**config.mk**
```make
export PLATFORM = ihp-sg13g2
export DESIGN_NAME = bus_initiator_flat
export DESIGN_NICKNAME = d
export VERILOG_FILES = /design/src/rtl/bus_pkg.sv /design/src/rtl/bus_initiator_if.sv /design/src/rtl/bus_initiator.sv /design/src/flat_wrapper.sv
export SDC_FILE = /design/constraint.sdc
export NUM_CORES = 1
export LEC_CHECK = 0
export ABC_AREA = 1
export BUFFER_PORTS_ARGS = -buffer_cell sg13g2_buf_4
export CAP_MARGIN = 20
export CORE_ASPECT_RATIO = 0.75
export CORE_MARGIN = 20
export CORE_UTILIZATION = 44
export DETAILED_ROUTE_END_ITERATION = 12
export PLACE_DENSITY = 0.78
export RECOVER_POWER = 100
export SLEW_MARGIN = 20
export SYNTH_ARGS = -nofsm -noshare
export SYNTH_HDL_FRONTEND = slang
export SYNTH_SLANG_ARGS = --single-unit
```
**constraint.sdc**
```tcl
create_clock -name clk -period 1.1 [get_ports clk]
set_clock_uncertainty 0.15 [all_clocks]
set_input_delay 0.22 -clock clk [delete_from_list [all_inputs] [get_ports clk]]
set_output_delay 0.22 -clock clk [all_outputs]
set_load 0.05 [all_outputs]
```
**src/rtl/bus_pkg.sv**
```systemverilog
// Shared definitions for the multi-phase bus: phase encoding consumed by the
// initiator, the phase monitor and the e-side checker, plus default parameters.
package bus_pkg;

  // Phase encoding is fixed; the monitor and checker decode these exact values.
  typedef enum logic [2:0] {
    IDLE     = 3'd0,
    ARBI     = 3'd1,
    PREAMBLE = 3'd2,
    ADDRESS  = 3'd3,
    DATA     = 3'd4
  } state_t;

  localparam int DEF_ADDR_W          = 16;
  localparam int DEF_DATA_W          = 32;
  localparam int DEF_LEN_W           = 4;
  localparam int DEF_PREAMBLE_CYCLES = 4;
  localparam int DEF_ARB_TIMEOUT     = 32;

  // Width of a counter that must hold 0 .. max(a,b)-1 (at least one bit).
  function automatic int cnt_width(input int a, input int b);
    int m;
    m = (a > b) ? a : b;
    return (m < 2) ? 1 : $clog2(m);
  endfunction

endpackage

```
**src/rtl/bus_initiator_if.sv**
```systemverilog
// Command, write-data and bus-side signals of the bus initiator.
// Handshakes: a transfer happens in a cycle where valid and ready are both
// high; valid may be raised independently of ready, and the offering side
// holds its payload stable until the transfer happens.
interface bus_initiator_if
  import bus_pkg::*;
#(
  parameter int ADDR_W = DEF_ADDR_W,
  parameter int DATA_W = DEF_DATA_W,
  parameter int LEN_W  = DEF_LEN_W
);

  // command channel
  logic              cmd_valid;
  logic              cmd_ready;
  logic [ADDR_W-1:0] cmd_addr;
  logic [LEN_W-1:0]  cmd_len;

  // write-data channel
  logic              wr_valid;
  logic              wr_ready;
  logic [DATA_W-1:0] wr_data;

  // bus side
  logic              bus_req;
  logic              bus_gnt;
  state_t            bus_state;
  logic [ADDR_W-1:0] bus_addr;
  logic              bus_valid;
  logic [DATA_W-1:0] bus_data;
  logic              done;
  logic              err;

  // Initiator view.
  modport master (
    input  cmd_valid, cmd_addr, cmd_len, wr_valid, wr_data, bus_gnt,
    output cmd_ready, wr_ready, bus_req, bus_state, bus_addr, bus_valid,
           bus_data, done, err
  );

  // Environment view (command source, data source, arbiter, monitor).
  modport slave (
    output cmd_valid, cmd_addr, cmd_len, wr_valid, wr_data, bus_gnt,
    input  cmd_ready, wr_ready, bus_req, bus_state, bus_addr, bus_valid,
           bus_data, done, err
  );

endinterface

```
**src/rtl/bus_initiator.sv**
```systemverilog
// Active end of the multi-phase bus. Takes one burst command, arbitrates,
// sends a fixed preamble and one address cycle, then streams len+1 data beats
// from the write-data handshake. bus_state exposes the FSM directly.
module bus_initiator
  import bus_pkg::*;
#(
  parameter int ADDR_W          = DEF_ADDR_W,
  parameter int DATA_W          = DEF_DATA_W,
  parameter int LEN_W           = DEF_LEN_W,
  parameter int PREAMBLE_CYCLES = DEF_PREAMBLE_CYCLES,
  parameter int ARB_TIMEOUT     = DEF_ARB_TIMEOUT
) (
  input  logic            clk,
  input  logic            rst_n,
  bus_initiator_if.master bus
);

  // One phase counter serves both the ARBI timeout and the PREAMBLE length.
  localparam int CNT_W = cnt_width(ARB_TIMEOUT, PREAMBLE_CYCLES);
  localparam logic [CNT_W-1:0] ARB_LAST = CNT_W'(ARB_TIMEOUT - 1);
  localparam logic [CNT_W-1:0] PRE_LAST = CNT_W'(PREAMBLE_CYCLES - 1);

  state_t             state_q, state_d;
  logic [CNT_W-1:0]   phase_cnt_q, phase_cnt_d;
  logic [LEN_W:0]     beat_cnt_q, beat_cnt_d;
  logic [ADDR_W-1:0]  addr_q, addr_d;
  logic [LEN_W-1:0]   len_q, len_d;

  logic               cmd_ready_q, cmd_ready_d;
  logic               bus_req_q, bus_req_d;
  logic [ADDR_W-1:0]  bus_addr_q, bus_addr_d;
  logic               done_q, done_d;
  logic               err_q, err_d;

  logic               cmd_accept;
  logic               arb_expire;
  logic               beat_xfer;
  logic               last_beat;

  assign cmd_accept = (state_q == IDLE) && bus.cmd_valid;
  // Grant wins over a timeout landing in the same cycle.
  assign arb_expire = (state_q == ARBI) && !bus.bus_gnt && (phase_cnt_q == ARB_LAST);
  assign beat_xfer  = (state_q == DATA) && bus.wr_valid;
  assign last_beat  = beat_xfer && (beat_cnt_q == {1'b0, len_q});

  // State, counters, latched command and registered outputs.
  always_ff @(posedge clk or negedge rst_n) begin
    if (!rst_n) begin
      state_q     <= IDLE;
      phase_cnt_q <= '0;
      beat_cnt_q  <= '0;
      addr_q      <= '0;
      len_q       <= '0;
      cmd_ready_q <= 1'b1;
      bus_req_q   <= 1'b0;
      bus_addr_q  <= '0;
      done_q      <= 1'b0;
      err_q       <= 1'b0;
    end else begin
      state_q     <= state_d;
      phase_cnt_q <= phase_cnt_d;
      beat_cnt_q  <= beat_cnt_d;
      addr_q      <= addr_d;
      len_q       <= len_d;
      cmd_ready_q <= cmd_ready_d;
      bus_req_q   <= bus_req_d;
      bus_addr_q  <= bus_addr_d;
      done_q      <= done_d;
      err_q       <= err_d;
    end
  end

  // Next phase, counter updates and command capture.
  always_comb begin
    state_d     = state_q;
    phase_cnt_d = phase_cnt_q;
    beat_cnt_d  = beat_cnt_q;
    addr_d      = addr_q;
    len_d       = len_q;
    case (state_q)
      IDLE: begin
        if (cmd_accept) begin
          addr_d      = bus.cmd_addr;
          len_d       = bus.cmd_len;
          phase_cnt_d = '0;
          state_d     = ARBI;
        end
      end
      ARBI: begin
        if (bus.bus_gnt) begin
          phase_cnt_d = '0;
          state_d     = PREAMBLE;
        end else if (arb_expire) begin
          phase_cnt_d = '0;
          state_d     = IDLE;
        end else begin
          phase_cnt_d = phase_cnt_q + CNT_W'(1);
        end
      end
      PREAMBLE: begin
        if (phase_cnt_q == PRE_LAST) begin
          phase_cnt_d = '0;
          state_d     = ADDRESS;
        end else begin
          phase_cnt_d = phase_cnt_q + CNT_W'(1);
        end
      end
      ADDRESS: begin
        beat_cnt_d = '0;
        state_d    = DATA;
      end
      DATA: begin
        if (last_beat) begin
          beat_cnt_d = '0;
          state_d    = IDLE;
        end else if (beat_xfer) begin
          beat_cnt_d = beat_cnt_q + (LEN_W + 1)'(1);
        end
      end
      default: begin
        state_d = IDLE;
      end
    endcase
  end

  // Next values of the registered outputs, derived from the next phase.
  always_comb begin
    cmd_ready_d = (state_d == IDLE);
    bus_req_d   = (state_d != IDLE);
    bus_addr_d  = ((state_d == ADDRESS) || (state_d == DATA)) ? addr_q : '0;
    done_d      = last_beat;
    err_d       = arb_expire;
  end

  assign bus.cmd_ready = cmd_ready_q;
  assign bus.bus_req   = bus_req_q;
  assign bus.bus_state = state_q;
  assign bus.bus_addr  = bus_addr_q;
  assign bus.done      = done_q;
  assign bus.err       = err_q;

  // Data path is combinational so a stalled beat never reaches the bus.
  assign bus.wr_ready  = (state_q == DATA);
  assign bus.bus_valid = beat_xfer;
  assign bus.bus_data  = beat_xfer ? bus.wr_data : '0;

endmodule

```
**src/flat_wrapper.sv**
```systemverilog
// flat-port wrapper written by rule: the top's interface ports become plain ports
module bus_initiator_flat import bus_pkg::*;
#(
  parameter int ADDR_W          = DEF_ADDR_W,
  parameter int DATA_W          = DEF_DATA_W,
  parameter int LEN_W           = DEF_LEN_W,
  parameter int PREAMBLE_CYCLES = DEF_PREAMBLE_CYCLES,
  parameter int ARB_TIMEOUT     = DEF_ARB_TIMEOUT
)
  (clk, rst_n, bus_cmd_valid, bus_cmd_addr, bus_cmd_len, bus_wr_valid, bus_wr_data, bus_bus_gnt, bus_cmd_ready, bus_wr_ready, bus_bus_req, bus_bus_state, bus_bus_addr, bus_bus_valid, bus_bus_data, bus_done, bus_err);
  bus_initiator_if #(.ADDR_W(ADDR_W), .DATA_W(DATA_W), .LEN_W(LEN_W)) bus_i ();
  input  logic clk;
  input  logic rst_n;
  input wire logic [$bits(bus_i.cmd_valid)-1:0] bus_cmd_valid;
  input wire logic [$bits(bus_i.cmd_addr)-1:0] bus_cmd_addr;
  input wire logic [$bits(bus_i.cmd_len)-1:0] bus_cmd_len;
  input wire logic [$bits(bus_i.wr_valid)-1:0] bus_wr_valid;
  input wire logic [$bits(bus_i.wr_data)-1:0] bus_wr_data;
  input wire logic [$bits(bus_i.bus_gnt)-1:0] bus_bus_gnt;
  output wire logic [$bits(bus_i.cmd_ready)-1:0] bus_cmd_ready;
  output wire logic [$bits(bus_i.wr_ready)-1:0] bus_wr_ready;
  output wire logic [$bits(bus_i.bus_req)-1:0] bus_bus_req;
  output wire logic [$bits(bus_i.bus_state)-1:0] bus_bus_state;
  output wire logic [$bits(bus_i.bus_addr)-1:0] bus_bus_addr;
  output wire logic [$bits(bus_i.bus_valid)-1:0] bus_bus_valid;
  output wire logic [$bits(bus_i.bus_data)-1:0] bus_bus_data;
  output wire logic [$bits(bus_i.done)-1:0] bus_done;
  output wire logic [$bits(bus_i.err)-1:0] bus_err;
  assign bus_i.cmd_valid = bus_cmd_valid;
  assign bus_i.cmd_addr = bus_cmd_addr;
  assign bus_i.cmd_len = bus_cmd_len;
  assign bus_i.wr_valid = bus_wr_valid;
  assign bus_i.wr_data = bus_wr_data;
  assign bus_i.bus_gnt = bus_bus_gnt;
  assign bus_cmd_ready = bus_i.cmd_ready;
  assign bus_wr_ready = bus_i.wr_ready;
  assign bus_bus_req = bus_i.bus_req;
  assign bus_bus_state = bus_i.bus_state;
  assign bus_bus_addr = bus_i.bus_addr;
  assign bus_bus_valid = bus_i.bus_valid;
  assign bus_bus_data = bus_i.bus_data;
  assign bus_done = bus_i.done;
  assign bus_err = bus_i.err;
  bus_initiator #(.ADDR_W(ADDR_W), .DATA_W(DATA_W), .LEN_W(LEN_W), .PREAMBLE_CYCLES(PREAMBLE_CYCLES), .ARB_TIMEOUT(ARB_TIMEOUT)) u_core (.clk(clk), .rst_n(rst_n), .bus(bus_i));
endmodule
```
* Yosys cells after proc, flatten, opt, wreduce, memory -nomap -nowiden
Index checks and enable logic that the tools add are counted.
** Word-level totals
- Register bits after elaboration :: 53
- Input bits :: 57
** Cells by class
- Add/subtract/negate cells :: 2
- Equal/unequal tests :: 11
- Mux-type cells :: 16
- Reductions and logical operators :: 15
** Operator list (count)
- 2-to-1 mux 32 bit :: 1
- 2-to-1 mux 5 bit :: 6
- 2-to-1 mux 16 bit :: 1
- 2-to-1 mux 3 bit :: 5
- one-hot mux 3 bit (5 select lines) :: 1
- one-hot mux 5 bit (3 select lines) :: 1
- adder 5 x 1 -> 5 bit, second input constant :: 2
- one-hot mux 5 bit (2 select lines) :: 1
- equality test 3 x 2 -> 1 bit, second input constant :: 3
- equality test 3 bit, second input constant :: 2
- zero test 3 bit :: 2
- AND reduction 2 bit :: 3
- nonzero test 3 bit :: 2
- equality test 5 x 2 -> 1 bit, second input constant :: 1
- equality test 5 x 4 -> 1 bit :: 1
- equality test 5 bit, second input constant :: 1
- logical AND 1 bit :: 5
- equality test 3 x 1 -> 1 bit, second input constant :: 1
- inequality test 3 x 1 -> 1 bit, second input constant :: 1
- inequality test 2 x 1 -> 1 bit, second input constant :: 1
- nonzero test 2 bit :: 1
- zero test 1 bit :: 1
- logical OR 1 bit :: 1

* Logic depth before layout (Yosys ltp)
- Word-level depth :: 9
- Gate-level depth with buffers :: 10
- Gate-level depth less buffers :: 9

* Worst setup path before layout
Ideal clock, no wire load.
- Path type :: reg2out
- From :: reg u_core.state_q[2] (netlist: u_core.bus.bus_state[2])
- To :: out bus_bus_data[10]
- Arrival :: 1.482 ns
- Path slack :: -0.752 ns
- Stages on the path, launching flop included :: 6
- Path buffers :: 1
- Path through :: dfrbpq_1 inv_1 nor3_2 nand2_2 buf_1 nor2b_1
** On the way
- Longest elaborated chain between the ends :: 3
** Ends and longest elaborated chain
- start: declaration :: line bus_initiator.sv:23 : state_t state_q, state_d;
- start signal: assignment :: line bus_initiator.sv:60 : state_q <= state_d;
- equality test 3 bit
- net bus_wr_ready :: line flat_wrapper.sv:21 : output wire logic [$bits(bus_i.wr_ready)-1:0] bus_wr_ready;
- logical AND 1 bit :: line bus_initiator.sv:43 : assign beat_xfer = (state_q == DATA) && bus.wr_valid;
- 2-to-1 mux 32 bit :: line bus_initiator.sv:145 : assign bus.bus_data = beat_xfer ? bus.wr_data : '0;
- end: declaration :: line flat_wrapper.sv:26 : output wire logic [$bits(bus_i.bus_data)-1:0] bus_bus_data;
The timed path passes the listed nets, and every way through them passes these cells.

* Worst setup path after layout
- From :: reg u_core.state_q[1] (netlist: u_core.bus.bus_state[1])
- To :: out bus_bus_data[0]
** On the way
- Longest elaborated chain between the ends :: 3
** Ends and longest elaborated chain (line)
- equality test 3 bit :: bus_initiator.sv:43
- logical AND 1 bit :: bus_initiator.sv:43
- 2-to-1 mux 32 bit :: bus_initiator.sv:145
Every way passes these cells.

==> flow_metrics.env <==
export IMPL_outcome="finished, violations left"
export IMPL_violations="negative setup slack"
export IMPL_path_class="reg -> out"
export IMPL_maxSlewViolCount=0
export IMPL_timing_rr_start="u_core.bus.bus_state[1]$_DFF_PN0_"
export IMPL_wl_metal3_mm=3.70
export IMPL_vias=2144
export IMPL_max_clock_freq_mhz=720
export IMPL_cts_hold_fix_buffers=0
export IMPL_wirelength_mm=10.7
export IMPL_nWellTaps=0
export IMPL_coreArea_sq_um=9500
export IMPL_synth_most_common_cell="dfrbpq_1"
export IMPL_synth_fp_nets=287
export IMPL_tns_ns=-13.35
export IMPL_cts_sinks=53
export IMPL_finalCritPeriodShare=1.26
export IMPL_netlist_area_leader_share=0.597
export IMPL_max_cap_viol_count=0
export IMPL_ys_flop_type="dfrbpq_1"
export IMPL_first_pass_iters=4
export IMPL_hold_ws_ns=0.0215
export IMPL_startpoint_type="flip-flop"
export IMPL_worst_slack_ns=-0.288
export IMPL_power_density_nw_per_um2=1110
export IMPL_drc=0
export IMPL_die_h_microns=126
export IMPL_rows=22
export IMPL_grt_max_degree=9
export IMPL_end_kind="output port"
export IMPL_place_ws_ns=-0.127
export IMPL_path_buf_inv=3
export IMPL_hold_path_startpoint="bus_cmd_len[3]"
export IMPL_h_tree_depth=3
export IMPL_worst_hold_path_type="in -> reg"
export IMPL_detailed_place_hpwl_mm=8.47
export IMPL_min_period_ns=1.39
export IMPL_slew_headroom=0.901
export IMPL_crit_path_max_fanout=7
export IMPL_num_antenna_cells=0
export IMPL_syn_area_sq_um=4350
export IMPL_worstPathRequired_ns=0.73
export IMPL_avgSynthCellArea_sq_um=18.9
export IMPL_clkLatencyLatePin_ns=0.23
export IMPL_crit_path_top_delay_cell="dfrbpq_2"
export IMPL_ant_nets=0
export IMPL_final_area_sq_um=7360
export IMPL_fp_dieArea_sq_um=19500
export IMPL_ys_types=27
export IMPL_cpMostUsedCell="buf_8"
export IMPL_synthTopCellsByArea="dfrbpq_1, nor2b_1, mux2_1"
export IMPL_grt_pass1_vias=2256
export IMPL_cts_path_max_buffers=2
export IMPL_grt_ovfl_total=0
export IMPL_cts_tree="done"
export IMPL_grt_use_total=0.0741
export IMPL_yosysWarnings=1
export IMPL_wl_metal2_mm=6.90
export IMPL_area_delta_synth_final_pct=69.1
export IMPL_wl_per_cell_microns=25.0
export IMPL_synth_top_cell_by_area="dfrbpq_1"
export IMPL_portBuffers=113
export IMPL_vias_per_cell=5.00
export IMPL_grt_first_pass_wirelength_mm=16.2
export IMPL_numCtsBuffers=9
export IMPL_tightest_slew_ns=0.248
export IMPL_crit_path_start="u_core.bus.bus_state[1]$_DFF_PN0_"
export IMPL_fp_dieW_microns=155
export IMPL_p_leak_uw=0.222
export IMPL_dr_wl_metal4_microns=102
export IMPL_place_gp_congestion=0.510
export IMPL_slowest_delay_ns=0.20
export IMPL_arrival_ns=1.02
export IMPL_syn_inst=230
export IMPL_drv_fanout=0
export IMPL_path_cells="nor3_2 > nand2_2 > buf_8 > buf_16 > nor2b_2 > buf_8"
export IMPL_grt_antenna_before_repair=0
export IMPL_hold_viol=0
export IMPL_crit_family="simple AND/OR/NAND/NOR gates"
export IMPL_dpl_cell_area_sq_um=6660
export IMPL_nets=481
export IMPL_yosysSeqAreaShare=0.597
export IMPL_rsz0062_at_grt="yes"
export IMPL_setup_viol=82
export IMPL_drtIter0Drc=83
export IMPL_synth_seq_cells=53
export IMPL_drive_gt1_frac=0.469
export IMPL_start_util=0.458
export IMPL_vdd_ir_drop_max_mv=13.2
export IMPL_ios=114
export IMPL_ctsRootBufferMaster="buf_4"
export IMPL_synth_commonest_cells="dfrbpq_1, nor2b_1, nor2_1"
export IMPL_clk_pin_slew_ns=0.05
-- stage by stage --
stage	power, uW	util	cells
after floorplan	5840	-	230
after global placement	6970	0.701	400
after detailed placement	7040	0.701	400
after CTS	8180	0.778	425
after global routing	8540	0.775	429
final	8200	0.775	429
-- per-layer routing --
layer	part of all wire	up-vias	track usage
Metal2	0.64	942	0.214
Metal5	0.00047	-	0
Metal3	0.35	26	0.0977
Metal1	-	1174	-
Metal4	0.0095	2	0
-- worst register-to-register path: stages (launching register included) --
cell,delay (ns)
dfrbpq_2,0.20
buf_4,0.09
nor2_2,0.07
nand2_2,0.06
nor2b_2,0.07
nand2_2,0.06
nor2_2,0.05
nor2b_2,0.04
nor3_2,0.16
buf_1,0.11
buf_1,0.07
nor2b_2,0.03
-- final timing paths --
check	to	slack, ns	depth (start not counted)
min in group asynchronous	u_core.bus.bus_addr[8]$_DFF_PN0_	0.15	1
setup reg to reg	u_core.bus.bus_addr[9]$_DFF_PN0_	-0.16	11
hold reg to reg	u_core.bus.bus_addr[2]$_DFF_PN0_	0.13	1
hold / removal	u_core.len_q[3]$_DFFE_PN0P_	0.02	3
setup / recovery	bus_bus_data[0]	-0.29	6
max in group asynchronous	u_core.bus.done$_DFF_PN0_	0.19	3
-- kinds of logic after synthesis --
logic type,after synthesis,synth area share
muxes,18,0.0750
and+or+nand+nor,115,0.244
buffers and inverters,25,0.0383
DFF,53,0.597
xor gates and xnor gates,5,0.0167
AOI/OAI and AO/OA,14,0.0296
-- state kept, by name, summed over array words and instances, names as in the netlist --
name and cells:
u_core.bus.bus_state 3, u_core.phase_cnt_q 5, u_core.bus.bus_addr 16, u_core.bus.err 1, u_core.beat_cnt_q 5, u_core.bus.done 1, u_core.addr_q 16, u_core.len_q 4
u_core.bus.bus_req 1, u_core.bus.cmd_ready 1
-- placed cells by master, fill, tap and decap left out, drive strengths merged --
cell    instances
nand4           2
nand3b          1
o21ai           5
dfrbpq         53
nand2          20
or2             1
nor2           23
buf           203
a21oi           8
nor4            2
and2            1
xor2            1
nand3           6
nand2b          3
nor2b          52
mux2           18
nor3            4
xnor2           4
a22oi           1
inv            21
-- timing repair --
item / in CTS / in global routing
setup buffers: 10 / 4
pin swaps: 8 / 5
resized for setup: 58 / 16
endpoints found under the setup margin: 61 / 88
-- area by class of cell --
cell class                 instances  area [sq um]
timing repair buffer             190          2690
sequential                        53          2600
fill                             353          2140
multi-input combinational        152          1780
clock buffer                      13           160
inverter                          18           111
clock inverter                     3          16.3
-- where the power goes --
part,switching (uW),internal (uW)
registers,211,3630
logic,1800,1800
clock network,406,351
total,2420,5780
No activity file was read; power rests on OpenSTA's default activity.
